`config.mk`:
```
export PLATFORM = asap7
export DESIGN_NAME = sdram_refresh_ctrl
export DESIGN_NICKNAME = d
export VERILOG_FILES = /design/src/rtl/sdram_pkg.sv /design/src/rtl/ref_interval_timer.sv /design/src/rtl/sdram_refresh_ctrl.sv
export SDC_FILE = /design/constraint.sdc
export NUM_CORES = 1
export LEC_CHECK = 0
export BUFFER_PORTS_ARGS = -buffer_cell BUFx2_ASAP7_75t_R
export CAP_MARGIN = 20
export CORE_MARGIN = 2
export CORE_UTILIZATION = 51
export CORNER = BC
export DETAILED_ROUTE_END_ITERATION = 6
export PLACE_DENSITY = 0.78
export SLEW_MARGIN = 30
export SYNTH_ARGS = -nofsm -noshare
export SYNTH_HDL_FRONTEND = slang
export SYNTH_SLANG_ARGS = --single-unit
```
`constraint.sdc`:
```
# times in ps, capacitances in fF
create_clock -name clk -period 490 [get_ports clk]
set_input_delay 73.5 -clock clk [delete_from_list [all_inputs] [get_ports clk]]
set_output_delay 73.5 -clock clk [all_outputs]
set_load 5 [all_outputs]
```
`src/rtl/sdram_pkg.sv`:
```
// Shared command encodings and refresh-sequencer state type for the SDRAM controller.
package sdram_pkg;

  localparam logic [3:0] CMD_NOP  = 4'b0111;
  localparam logic [3:0] CMD_PRE  = 4'b0010;
  localparam logic [3:0] CMD_AREF = 4'b0001;

  localparam int PH_BITS = 8;

  typedef enum logic [3:0] {
    ST_IDLE     = 4'd0,
    ST_REQ      = 4'd1,
    ST_PRE      = 4'd2,
    ST_PRE_WAIT = 4'd3,
    ST_AREF     = 4'd4,
    ST_RFC_WAIT = 4'd5,
    ST_SR_ENTER = 4'd6,
    ST_SR_HOLD  = 4'd7,
    ST_SR_EXIT  = 4'd8
  } ref_state_t;

  // The interval timer is frozen while the device owns its own refresh.
  function automatic logic is_sr_state(input ref_state_t s);
    return (s == ST_SR_ENTER) || (s == ST_SR_HOLD) || (s == ST_SR_EXIT);
  endfunction

endpackage

```
`src/rtl/ref_interval_timer.sv`:
```
// Periodic refresh interval counter; emits a one-cycle tick on the wrap cycle.
module ref_interval_timer #(
  parameter int REF_INTERVAL = 780,
  parameter int CNT_BITS     = 10
) (
  input  logic clk,
  input  logic n_rst,
  input  logic clr,
  input  logic en,
  output logic tick
);

  localparam logic [CNT_BITS-1:0] LAST = CNT_BITS'(REF_INTERVAL - 1);
  localparam logic [CNT_BITS-1:0] ONE  = CNT_BITS'(1);

  logic [CNT_BITS-1:0] count;

  assign tick = en && (count == LAST);

  always_ff @(posedge clk) begin
    if (!n_rst) begin
      count <= '0;
    end else if (clr || tick) begin
      count <= '0;
    end else if (en) begin
      count <= count + ONE;
    end else begin
      count <= count;
    end
  end

endmodule

```
`src/rtl/sdram_refresh_ctrl.sv`:
```
// Refresh and self-refresh sequencer: tracks refresh debt, arbitrates for the
// command bus and issues PRECHARGE ALL / AUTO REFRESH / self-refresh sequences.
module sdram_refresh_ctrl
  import sdram_pkg::*;
#(
  parameter int REF_INTERVAL = 780,
  parameter int TRP          = 2,
  parameter int TRFC         = 7,
  parameter int CNT_BITS     = 10
) (
  input  logic       clk,
  input  logic       n_rst,
  input  logic       ref_en,
  input  logic       ref_gnt,
  input  logic       sr_req,
  input  logic       sx_done,
  input  logic [3:0] sx_command,
  output logic       ref_req,
  output logic       sr_ack,
  output logic       sx_start,
  output logic [3:0] command,
  output logic       cke,
  output logic       ref_overflow
);

  localparam logic [PH_BITS-1:0] PH_TRP  = PH_BITS'(TRP - 1);
  localparam logic [PH_BITS-1:0] PH_TRFC = PH_BITS'(TRFC - 1);
  localparam logic [PH_BITS-1:0] PH_ONE  = PH_BITS'(1);

  ref_state_t         state;
  ref_state_t         state_nxt;
  logic [2:0]         debt;
  logic [2:0]         debt_nxt;
  logic [PH_BITS-1:0] phase;
  logic               overflow;
  logic               tick;
  logic               debt_dec;
  logic               lost_tick;

  ref_interval_timer #(
    .REF_INTERVAL(REF_INTERVAL),
    .CNT_BITS    (CNT_BITS)
  ) u_timer (
    .clk  (clk),
    .n_rst(n_rst),
    .clr  (state == ST_SR_ENTER),
    .en   (ref_en && !is_sr_state(state)),
    .tick (tick)
  );

  // A simultaneous tick and AREF cancel; AREF with no debt (sr_req withdrawn) cannot underflow.
  always_comb begin
    debt_dec  = (state == ST_AREF) && (debt != 3'd0);
    lost_tick = 1'b0;
    debt_nxt  = debt;
    if (tick && !debt_dec) begin
      lost_tick = (debt == 3'd7);
      debt_nxt  = lost_tick ? debt : debt + 3'd1;
    end else if (debt_dec && !tick) begin
      debt_nxt = debt - 3'd1;
    end else begin
      debt_nxt = debt;
    end
  end

  always_comb begin
    state_nxt = state;
    case (state)
      ST_IDLE:     state_nxt = ((debt != 3'd0) || sr_req) ? ST_REQ : ST_IDLE;
      ST_REQ:      state_nxt = ref_gnt ? ST_PRE : ST_REQ;
      ST_PRE:      state_nxt = ST_PRE_WAIT;
      ST_PRE_WAIT: state_nxt = (phase != '0) ? ST_PRE_WAIT : (sr_req ? ST_SR_ENTER : ST_AREF);
      ST_AREF:     state_nxt = ST_RFC_WAIT;
      ST_RFC_WAIT: state_nxt = (phase != '0) ? ST_RFC_WAIT : ((debt != 3'd0) ? ST_AREF : ST_IDLE);
      ST_SR_ENTER: state_nxt = ST_SR_HOLD;
      ST_SR_HOLD:  state_nxt = sr_req ? ST_SR_HOLD : ST_SR_EXIT;
      ST_SR_EXIT:  state_nxt = sx_done ? ST_IDLE : ST_SR_EXIT;
      default:     state_nxt = ST_IDLE;
    endcase
  end

  always_ff @(posedge clk) begin
    if (!n_rst) begin
      state    <= ST_IDLE;
      debt     <= 3'd0;
      phase    <= '0;
      overflow <= 1'b0;
    end else begin
      state <= state_nxt;
      case (state)
        ST_PRE:                   phase <= PH_TRP;
        ST_AREF:                  phase <= PH_TRFC;
        ST_PRE_WAIT, ST_RFC_WAIT: phase <= (phase != '0) ? phase - PH_ONE : phase;
        default:                  phase <= phase;
      endcase
      // Self-refresh discards pending debt; leaving it owes exactly one refresh.
      if (state == ST_SR_ENTER) begin
        debt <= 3'd0;
      end else if ((state == ST_SR_EXIT) && sx_done) begin
        debt <= 3'd1;
      end else begin
        debt <= debt_nxt;
      end
      overflow <= overflow | lost_tick;
    end
  end

  always_comb begin
    command  = CMD_NOP;
    cke      = 1'b1;
    ref_req  = (state != ST_IDLE);
    sr_ack   = 1'b0;
    sx_start = 1'b0;
    case (state)
      ST_PRE:      command = CMD_PRE;
      ST_AREF:     command = CMD_AREF;
      ST_SR_ENTER: begin
        command = CMD_AREF;
        cke     = 1'b0;
      end
      ST_SR_HOLD:  begin
        cke    = 1'b0;
        sr_ack = 1'b1;
      end
      ST_SR_EXIT:  begin
        sx_start = 1'b1;
        command  = sx_command;
      end
      default:     command = CMD_NOP;
    endcase
  end

  assign ref_overflow = overflow;

endmodule

```
==> qor.csv, run 1 <==
stage,metric,value,unit
synth,ys_seq_elements,26,
sta,final.setup.tns,0,ps
floorplan,die_x,10.82,um
clocking,cts_buffers,3,
global_routing,grt_use_total,0.04279,
clocking,cts.hold.buffers_added,0,
setup_path,crit_path_max_incr_delay,67,ps
final_layout,fin_util,0.5840,
floorplan,core_area,43.74,um2
synth,post_synth_instance_area,23.72,um2
placed_design,routabilityCongestion,0.5596,
setup_path,timing.critical_path.to_type,output pin,
global_routing,grt_first_pass_wirelength,666,um
drt,drt-initial-drc-count,34,
drt,final_routed_drc_violation_total,0,
final_layout,fillCellCount,260,
synth,async_flop_share,0,
drt,route.detailed.wl_per_inst,1.539,um
setup_path,worst_path_arrival,209,ps
sta,tightestPinTransition,89.23,ps
sta,layout_worst_path_cycle_share,0.5760,
sta,grt_setup_unrepaired,false,
floorplan,dieArea,117.1,um2
synth,synth.net_count,206,
synth,syn-mean-instance-area,0.1210,um2
setup_path,cp.required,417,ps
pwr,netSwitchingPower,47.72,uW
floorplan,io-pin-count,19,
sta,slew_headroom,0.7212,
synth,synthDistinctLibCells,29,
placed_design,detailed_place_hpwl,299.6,um
clocking,post_cts.repair.setup_buffers,0,
pwr,pwr_density_cell,6284,nW/um2
drt,antenna_violation_net_count_after_detailed_routing,0,
final_layout,area_added_between_synthesis_and_finish,7.681,%
synth,synth.yosys.seq_area_share,0.3196,
floorplan,initial_core_util,0.5423,
pwr,power_frac_clock,0.235,
clocking,tritoncts_clock_tree,built,
sta,final_period_minus_worst_setup_slack,282.2,ps
final_layout,antenna-diode-count,0,
synth,synthMostInstantiatedCell,DFFHQNx1_ASAP7_75t_R,
pwr,power.share.switching,0.2973,
pwr,pwr-share-comb,0.221,
setup_path,path_cells,INVx2 > AND4x1 > AO32x1 > INVx1 > BUFx2,
final_layout,drive_above_1_share,0.3413,
flow_run,max_cap_violations,0,
setup_path,critical_path_class,reg -> out,
drt,wl_m4,39,um
drt,vias_per_cell,6.504,
drt,dr_wl_m3,164,um
floorplan,rows,24,
clocking,clock_tree.root_cell,BUFx2_ASAP7_75t_R,
clocking,post_cts_resized,0,
pwr,ir_worst_vdd,1.365,mV
sta,hold_fails_final_rpt,0,
clocking,clk-insertion-delay-late,38,ps
pwr,power_report.internal_total,112.8,uW
placed_design,portBuffers,18,
clocking,htree_levels,1,
synth,synth_largest_area_cell,DFFHQNx1_ASAP7_75t_R,
drt,wl_m2,180,um
synth,netlist_top_cells_count,"26 x DFFHQNx1_ASAP7_75t_R, 20 x INVx1_ASAP7_75t_R, 17 x OA21x2_ASAP7_75t_R",
clocking,clkSinkCount,26,
global_routing,globalRouteOverflowTotal,0,
sta,finClkSkew,2.877,ps
pwr,leakage,16.35,nW
outcome,outcome,completed,
final_layout,final_net_count,219,
clocking,cts_max_path_buffers,2,
sta,highest_clock_rate,3543,MHz
setup_path,crit_path_top_delay_cell,DFFHQNx1_ASAP7_75t_R,
drt,detailed_route_via_count,1665,
synth,post_synth_main_area_contributors,"DFFHQNx1_ASAP7_75t_R 32%, OA21x2_ASAP7_75t_R 7.3%, AND2x2_ASAP7_75t_R 5.9%",
clocking,register_clock_pin_slew_on_the_reported_worst_setup_and_hold_paths,32,ps
sta,timing.final.setup_violations,0,
setup_path,worst_setup_path_start_kind,register,
synth,post_synth_inst_count,196,
setup_path,critPathMaxFanout,12,
drt,totalWireLength,394,um
synth,synth_ff_type,DFFHQNx1_ASAP7_75t_R,
drt,drt_pre_antenna_iters,3,
floorplan,die_outline_height,10.82,um
sta,timing.final.max_slew_violations,0,
global_routing,grt_pass1_vias,1487,
hold_path,hold_path_class,reg -> reg,
global_routing,grt_start_max_net_pins,17,
synth,synth_largest_type_area_fraction,0.3196,
sta,worst_hold_slack,37.81,ps
synth,yosysWarningCount,1,
pwr,pwr-share-seq,0.545,
==> power groups by stage <==
stage | registers, mW | logic (mW) | clock network (mW)
2_1_floorplan | 0.0880 | 0.0342 | 0
5_1_grt | 0.0878 | 0.0371 | 0.0408
4_1_cts | 0.0874 | 0.0356 | 0.0384
3_3_place_gp | 0.0905 | 0.0354 | 0
3_5_place_dp | 0.0906 | 0.0354 | 0
6_report | 0.0874 | 0.0354 | 0.0377
==> metal layers <==
metal	share of wire	vias to the layer above	global-route usage
M5	0.023	0	0.01165
M6	0	0	0
M2	0.46	859	0.1125
M3	0.42	91	0.07131
M7	0	-	0
M1	-	706	-
M4	0.099	9	0.01309
==> layout by cell type (no fill, tap or decap), drive strengths merged <==
cell    netlist  routed
DFFHQN       26      26
AOI211        2       2
AND3         13      13
AND2         16      16
OR3          11      11
OR4           6       6
OA21         17      17
AND4          8       8
NOR2          8       8
AO22          1       1
OAI21         8       8
OA31          1       1
BUF          10      22
OR5           1       1
XNOR2         1       1
OR2           1       1
OA211         3       3
INV          23      23
AO32          5       5
NAND2        10      10
AO21         16      16
AOI21         5       5
XOR2          4       4
==> flip-flops by register name, indices dropped and copies added, names as in the netlist <==
signal,count
state,4
phase,8
u_timer.count,10
ref_overflow,1
debt,3
==> per-stage QoR <==
step,instance area (um2),worst slack (ps),power (mW),std cells
after floorplan,23.72,272.0,0.1222,196
after global placement,25.21,217.3,0.1259,252
after detailed placement,25.21,214.7,0.1260,252
after CTS,25.54,207.6,0.1613,256
after global routing,25.54,200.3,0.1658,256
final,25.54,207.8,0.1605,256
==> kinds of logic (layout without fill, tap and decap cells) <==
logic type,Yosys count,in the layout,share of synthesized area
AOI/OAI and AO/OA,58,58,0.2649
xor gates and xnor gates,5,5,0.03442
buffers and inverters,33,45,0.09588
DFF,26,26,0.3196
and+or+nand+nor,74,74,0.2852
==> final cells by class <==
| class | instances | area (um2) | share of cell area |
|---|---|---|---|
| Inverter | 23 | 1.050 | 0.04110 |
| Multi-Input combinational cell | 137 | 13.87 | 0.5428 |
| Timing Repair Buffer | 18 | 1.312 | 0.05137 |
| Tap cell | 48 | 1.400 | 0.05479 |
| Clock buffer | 4 | 0.3353 | 0.01313 |
| Sequential cell | 26 | 7.582 | 0.2968 |
==> critical path, delay by kind of cell (launching register included) <==
family	cells	cell delay, ps
buffers and inverters	3	43
DFF	1	67
AOI/OAI and AO/OA	1	22
and+or+nand+nor	1	38
==> path summary, 6_finish.rpt <==
path | from | slack (ps) | endpoint | depth (start not counted)
hold / removal | ref_overflow$_SDFF_PN0_ | 38 | ref_overflow$_SDFF_PN0_ | 1
setup / recovery | state[3]$_SDFF_PN0_ | 208 | command[1] | 5
hold reg to reg | ref_overflow$_SDFF_PN0_ | 38 | ref_overflow$_SDFF_PN0_ | 1
setup reg to reg | state[3]$_SDFF_PN0_ | 211 | ref_overflow$_SDFF_PN0_ | 6
No activity file was read; power rests on OpenSTA's default activity.
==> inputs of run 2 (changes only) <==
ABC_AREA = 1   (was unset)
clock period = 275 ps   (was 490 ps; I/O delays follow)
==> run 2 against run 1 <==
Sequential share of layout area fell by 5.7 points. Clock-buffer cell count down 1. Via count up 17%. Sequential power rose by 93%. Combinational power increased to 4.0 times the previous value. Critical path type unchanged. Largest power group unchanged.
==> qor.csv, run 2 <==
stage,metric,value,unit
clocking,cts_max_path_buffers,2,
sta,highest_clock_rate,3760,MHz
sta,slew_headroom,0.7444,
global_routing,grt_start_max_net_pins,14,
placed_design,detailed_place_hpwl,408.4,um
final_layout,most-common-layout-cells,"27 x NOR2x1_ASAP7_75t_R, 25 x INVx1_ASAP7_75t_R, 25 x NAND2x1_ASAP7_75t_R",
drt,route.detailed.wl_per_inst,1.620,um
sta,final_period_minus_worst_setup_slack,266.0,ps
synth,synthMostInstantiatedCell,NOR2x1_ASAP7_75t_R,
synth,post_synth_inst_count,237,
final_layout,area_added_between_synthesis_and_finish,9.472,%
pwr,ir_worst_vdd,2.872,mV
synth,synth_largest_area_cell,DFFHQNx1_ASAP7_75t_R,
synth,synth.yosys.seq_area_share,0.2620,
global_routing,grt_use_total,0.04681,
global_routing,grt_pass1_vias,1775,
synth,post_synth_instance_area,28.94,um2
placed_design,routabilityCongestion,0.5492,
setup_path,critical_path_class,reg -> out,
synth,synth_largest_type_area_fraction,0.2620,
floorplan,initial_core_util,0.5327,
sta,tightestPinTransition,81.79,ps
pwr,leakage,20.29,nW
floorplan,die_outline_height,11.53,um
sta,worst_hold_slack,20.16,ps
sta,layout_worst_path_cycle_share,0.9671,
setup_path,worst_setup_path_start_kind,register,
setup_path,cp.required,234,ps
setup_path,critPathMaxFanout,6,
drt,totalWireLength,499,um
synth,post_synth_main_area_contributors,"DFFHQNx1_ASAP7_75t_R 26%, NOR2x1_ASAP7_75t_R 8.2%, NAND2x1_ASAP7_75t_R 7.6%",
drt,antenna_violation_net_count_after_detailed_routing,0,
clocking,post_cts.repair.setup_buffers,0,
synth,synth.net_count,247,
floorplan,rows,27,
synth,synth_ff_type,DFFHQNx1_ASAP7_75t_R,
final_layout,max_ffs_per_register,10,
clocking,tritoncts_clock_tree,built,
clocking,clkSinkCount,26,
global_routing,globalRouteOverflowTotal,0,
hold_path,hold_path_class,in -> reg,
global_routing,grt_first_pass_wirelength,835,um
synth,ys_seq_elements,26,
placed_design,portBuffers,18,
final_layout,number_of_cells_in_the_finished_layout_apart_from_fillers,308,
sta,finClkSkew,3.225,ps
outcome,outcome,completed,
synth,netlist_top_cells_count,"27 x NOR2x1_ASAP7_75t_R, 26 x DFFHQNx1_ASAP7_75t_R, 25 x INVx1_ASAP7_75t_R, 25 x NAND2x1_ASAP7_75t_R, 15 x AOI21x1_ASAP7_75t_R",
sta,hold_fails_final_rpt,0,
clocking,clock_tree.root_cell,BUFx2_ASAP7_75t_R,
final_layout,antenna-diode-count,0,
sta,final.setup.tns,0,ps
drt,detailed_route_via_count,1951,
setup_path,worst_path_arrival,225,ps
floorplan,io-pin-count,19,
drt,drt_pre_antenna_iters,5,
synth,synthDistinctLibCells,34,
synth,async_flop_share,0,
drt,final_routed_drc_violation_total,0,
pwr,pwr_density_cell,11670,nW/um2
sta,timing.final.setup_violations,0,
placed_design,placedCellCount,305,
clocking,cts_buffers,3,
flow_run,max_cap_violations,0,
floorplan,die_x,11.53,um
sta,timing.final.max_slew_violations,0,
sta,grt_setup_unrepaired,false,
clocking,clk-insertion-delay-late,38,ps
floorplan,core_area,54.33,um2
synth,yosysWarningCount,1,
final_layout,registers.top_by_ff_count,u_timer.count,
final_layout,final_net_count,266,
floorplan,dieArea,133.0,um2
final_layout,reg.largest.list,"u_timer.count: 10 flops, phase: 8 flops, state: 4 flops",
setup_path,timing.critical_path.to_type,output pin,
clocking,htree_levels,1,
synth,syn-mean-instance-area,0.1221,um2
final_layout,most_frequent_standard_cell_in_the_layout_excluding_fill_and_tap_cells,NOR2x1_ASAP7_75t_R,
final_layout,drive_above_1_share,0.3189,
clocking,register_clock_pin_slew_on_the_reported_worst_setup_and_hold_paths,33,ps
drt,vias_per_cell,6.334,
drt,drt-initial-drc-count,35,
[run 2: cell count changes after synthesis, sizes merged, moves of 8 or more]
cell / before / now
AND4: 8 / 0
AOI21: 5 / 15
INV: 23 / 31
NAND2: 10 / 31
NAND3: 0 / 8
NOR2: 8 / 35
OR3: 11 / 0
[run 2: power by group]
| group | switching [mW] | leakage, nW | total (mW) | internal, mW |
|---|---|---|---|---|
| clock | 0.0443 | 0.130 | 0.0594 | 0.0151 |
| sequential | 0.0128 | 4.35 | 0.169 | 0.156 |
| combinational | 0.0848 | 15.8 | 0.141 | 0.0566 |
[run 2: path summary, 6_finish.rpt]
kind / endpoint / depth (start not counted) / startpoint / slack, ps
hold reg to reg: ref_overflow$_SDFF_PN0_ / 2 / ref_overflow$_SDFF_PN0_ / 47
setup / recovery: command[0] / 6 / state[0]$_SDFF_PN0_ / 9
setup reg to reg: debt[0]$_SDFFE_PP0P_ / 8 / state[3]$_SDFF_PN0_ / 52
hold / removal: state[1]$_SDFF_PN0_ / 3 / sr_req / 20
[run 2: stage by stage]
step	util	power [mW]	area (um2)	setup WS, ps
after CTS	0.5827	0.3696	31.65	4.763
after global placement	0.5786	0.3141	31.43	50.96
after global routing	0.5832	0.3798	31.68	2.821
final	0.5832	0.3699	31.68	9.035
after detailed placement	0.5786	0.3155	31.43	50.97
after floorplan	-	0.2984	28.94	67.02
[run 2: final cells by class]
class	count	area [um2]
clock buffers	3	0.2187
fillers	285	22.64
inverters	31	1.516
multi-input cells	176	19.45
flip-flops and latches	26	7.611
well taps	54	1.575
repair buffers	18	1.312
[run 2: cell families after synthesis]
kind of cell    Yosys count  share of synthesized area
xor+xnor                  6                    0.03375
simple gates            112                     0.4131
flops                    26                     0.2620
buf+inv                  35                    0.06599
compound gates           58                     0.2252
[run 2: critical path: stages, from the launching register on]
cell and delay [ps]:
DFFHQNx2_ASAP7_75t_R 59, NAND2x2_ASAP7_75t_R 23, NOR2x1_ASAP7_75t_R 21, NAND2x2_ASAP7_75t_R 21, AND3x1_ASAP7_75t_R 23, AO221x1_ASAP7_75t_R 16
BUFx2_ASAP7_75t_R 20
[run 2: per-layer routing]
layer | global-route usage | wire, um | part of all wire | vias to the layer above
M4 | 0.01840 | 44 | 0.088 | 10
M3 | 0.08373 | 220 | 0.44 | 87
M5 | 0.01006 | 7 | 0.014 | 0
M1 | - | - | - | 805
M2 | 0.1155 | 227 | 0.45 | 1049
M7 | 0 | 0 | 0 | -
M6 | 0 | 0 | 0 | 0
[run 2: what timing repair did]
item                       CTS  global route
gates resized for setup      0             2
setup endpoints to repair    0             1
hold buffers                 0             0
==> inputs of run 3 (changes only) <==
--- a/constraint.sdc
+++ b/constraint.sdc
@@ -4,2 +4,2 @@
 set_output_delay 41.25 -clock clk [all_outputs]
-set_load 5 [all_outputs]
+set_load 2 [all_outputs]
==> run 3 against run 2 <==
Critical path depth is 1 higher. Clock skew increased by 0.69 ps. Worst setup slack better by 2.4 ps. Via count grew 0.82%. Clock-buffer cell count stayed put. Non-clock buffer count stayed put. Sequential power hardly changed. Sequential share of layout area fell by 0.070 points. Maximum frequency is 0.90% higher. Critical path type unchanged. Largest power group unchanged.
==> qor.csv, run 3 (same netlist as run 2, synthesis figures left out) <==
stage,metric,value,unit
flow_run,max_cap_violations,0,
outcome,outcome,completed,
sta,final.setup.tns,0,ps
setup_path,cp.required,234,ps
sta,worst_hold_slack,20.60,ps
floorplan,dieArea,133.0,um2
floorplan,die_x,11.53,um
pwr,ir_worst_vdd,2.449,mV
drt,final_routed_drc_violation_total,0,
setup_path,reg2regPathDepth,8,
drt,detailed_route_via_count,1967,
global_routing,grt_start_max_net_pins,14,
global_routing,globalRouteOverflowTotal,0,
drt,antenna_violation_net_count_after_detailed_routing,0,
sta,hold_fails_final_rpt,0,
setup_path,timing.critical_path.to_type,output pin,
final_layout,most-common-layout-cells,"27 x NOR2x1_ASAP7_75t_R, 26 x DFFHQNx1_ASAP7_75t_R, 25 x INVx1_ASAP7_75t_R, 25 x NAND2x1_ASAP7_75t_R, 21 x BUFx2_ASAP7_75t_R",
drt,drt-initial-drc-count,30,
hold_path,worst_hold_path.endpoint,state[1]$_SDFF_PN0_,
sta,highest_clock_rate,3794,MHz
final_layout,antenna-diode-count,0,
floorplan,core_area,54.33,um2
global_routing,grt_first_pass_wirelength,835,um
global_routing,grt_pass1_vias,1811,
floorplan,initial_core_util,0.5327,
clocking,post_cts_resized,0,
final_layout,registers.top_by_ff_count,u_timer.count,
drt,vias_per_cell,6.386,
sta,timing.final.setup_violations,0,
clocking,cts_max_path_buffers,2,
clocking,clock_tree.root_cell,BUFx2_ASAP7_75t_R,
sta,fin_ws,11.40,ps
clocking,cts_buffers,3,
final_layout,drive_above_1_share,0.3110,
clocking,cts.hold.buffers_added,0,
sta,grt_setup_unrepaired,false,
sta,timing.final.max_slew_violations,0,
placed_design,detailed_place_hpwl,407.7,um
hold_path,min_from,sr_req,
clocking,clk-insertion-delay-late,37,ps
floorplan,die_outline_height,11.53,um
floorplan,rows,27,
setup_path,critical_path_class,reg -> out,
final_layout,reg.largest.list,"u_timer.count: 10 flops, phase: 8 flops, state: 4 flops",
final_layout,area_added_between_synthesis_and_finish,9.371,%
pwr,pwr_density_cell,11480,nW/um2
pwr,leakage,20.20,nW
setup_path,setup.reg_to_reg.worst_slack,48,ps
hold_path,hold_path_class,in -> reg,
final_layout,final_net_count,266,
final_layout,most_frequent_standard_cell_in_the_layout_excluding_fill_and_tap_cells,NOR2x1_ASAP7_75t_R,
placed_design,routabilityCongestion,0.5671,
clocking,register_clock_pin_slew_on_the_reported_worst_setup_and_hold_paths,32,ps
global_routing,grt_use_total,0.04658,
drt,route.detailed.wl_per_inst,1.607,um
sta,layout_worst_path_cycle_share,0.9585,
hold_path,min_path_cells,3,
clocking,htree_levels,1,
placed_design,portBuffers,18,
pwr,total_power,363.4,uW
sta,final_period_minus_worst_setup_slack,263.6,ps
setup_path,worst_r2r_startpoint,state[3]$_SDFF_PN0_,
clocking,tritoncts_clock_tree,built,
setup_path,critical_path.reg2reg.endpoint,debt[0]$_SDFFE_PP0P_,
drt,totalWireLength,495,um
final_layout,max_ffs_per_register,10,
sta,tightestPinTransition,82.60,ps
placed_design,detailedPlace.worstSlack,52.72,ps
setup_path,worst_path_arrival,222,ps
drt,drt_pre_antenna_iters,3,
setup_path,critPathMaxFanout,6,
floorplan,io-pin-count,19,
placed_design,placed_area,31.43,um2
sta,finClkSkew,3.914,ps
sta,slew_headroom,0.7419,
clocking,post_cts.repair.setup_buffers,0,
setup_path,worst_setup_path_start_kind,register,
clocking,clkSinkCount,26,
final_layout,final_cell_area,31.65,um2
-- run 3: cell count changes in the layout (fill, tap and decap cells not counted) --
cell,change
DFFHQNx2_ASAP7_75t_R,-2
DFFHQNx1_ASAP7_75t_R,+2
-- run 3: worst max path at each step --
stage	from	end	slack (ps)	cells after the start
final	state[0]$_SDFF_PN0_	command[0]	11	7
after global routing	state[1]$_SDFF_PN0_	command[0]	3	6
after CTS	state[0]$_SDFF_PN0_	command[0]	11	7
after detailed placement	state[1]$_SDFF_PN0_	u_timer.count[3]$_SDFFE_PP0P_	53	6
after global placement	state[0]$_SDFF_PN0_	command[0]	54	7
after floorplan	state[1]$_SDFF_PN0_	debt[0]$_SDFFE_PP0P_	73	8
-- run 3: area by class of cell --
type                       count  area (um2)
tap                           54       1.575
clock buffer                   3      0.2187
multi-input combinational    176       19.45
inverter                      31       1.516
fill                         306       22.67
timing repair buffer          18       1.312
sequential                    26       7.582
-- run 3: power breakdown --
group / switching [mW] / total [mW] / internal, mW
clock network: 0.0427 / 0.0578 / 0.0151
registers: 0.0128 / 0.168 / 0.156
logic: 0.0807 / 0.137 / 0.0565
total: 0.136 / 0.363 / 0.227
-- run 3: per-layer routing --
metal,wire length [um],vias up,GRT usage,share of wire
M7,0,-,0,0
M6,0,0,0,0
M5,5,0,0.008234,0.010
M4,51,7,0.01959,0.10
M3,215,103,0.08350,0.43
M2,223,1051,0.1152,0.45
M1,-,806,-,-
-- run 3: through the flow --
step,instances,utilization
after floorplan,237,-
after global routing,308,0.5827
after detailed placement,305,0.5786
after global placement,305,0.5786
final,308,0.5827
after CTS,308,0.5827
-- run 3: critical path, cell delays in order (launching register included) --
cell,delay (ps)
DFFHQNx1_ASAP7_75t_R,59
INVx1_ASAP7_75t_R,29
NOR2x1_ASAP7_75t_R,14
AND2x2_ASAP7_75t_R,20
INVx1_ASAP7_75t_R,9
AND3x1_ASAP7_75t_R,20
AO221x1_ASAP7_75t_R,16
BUFx2_ASAP7_75t_R,16
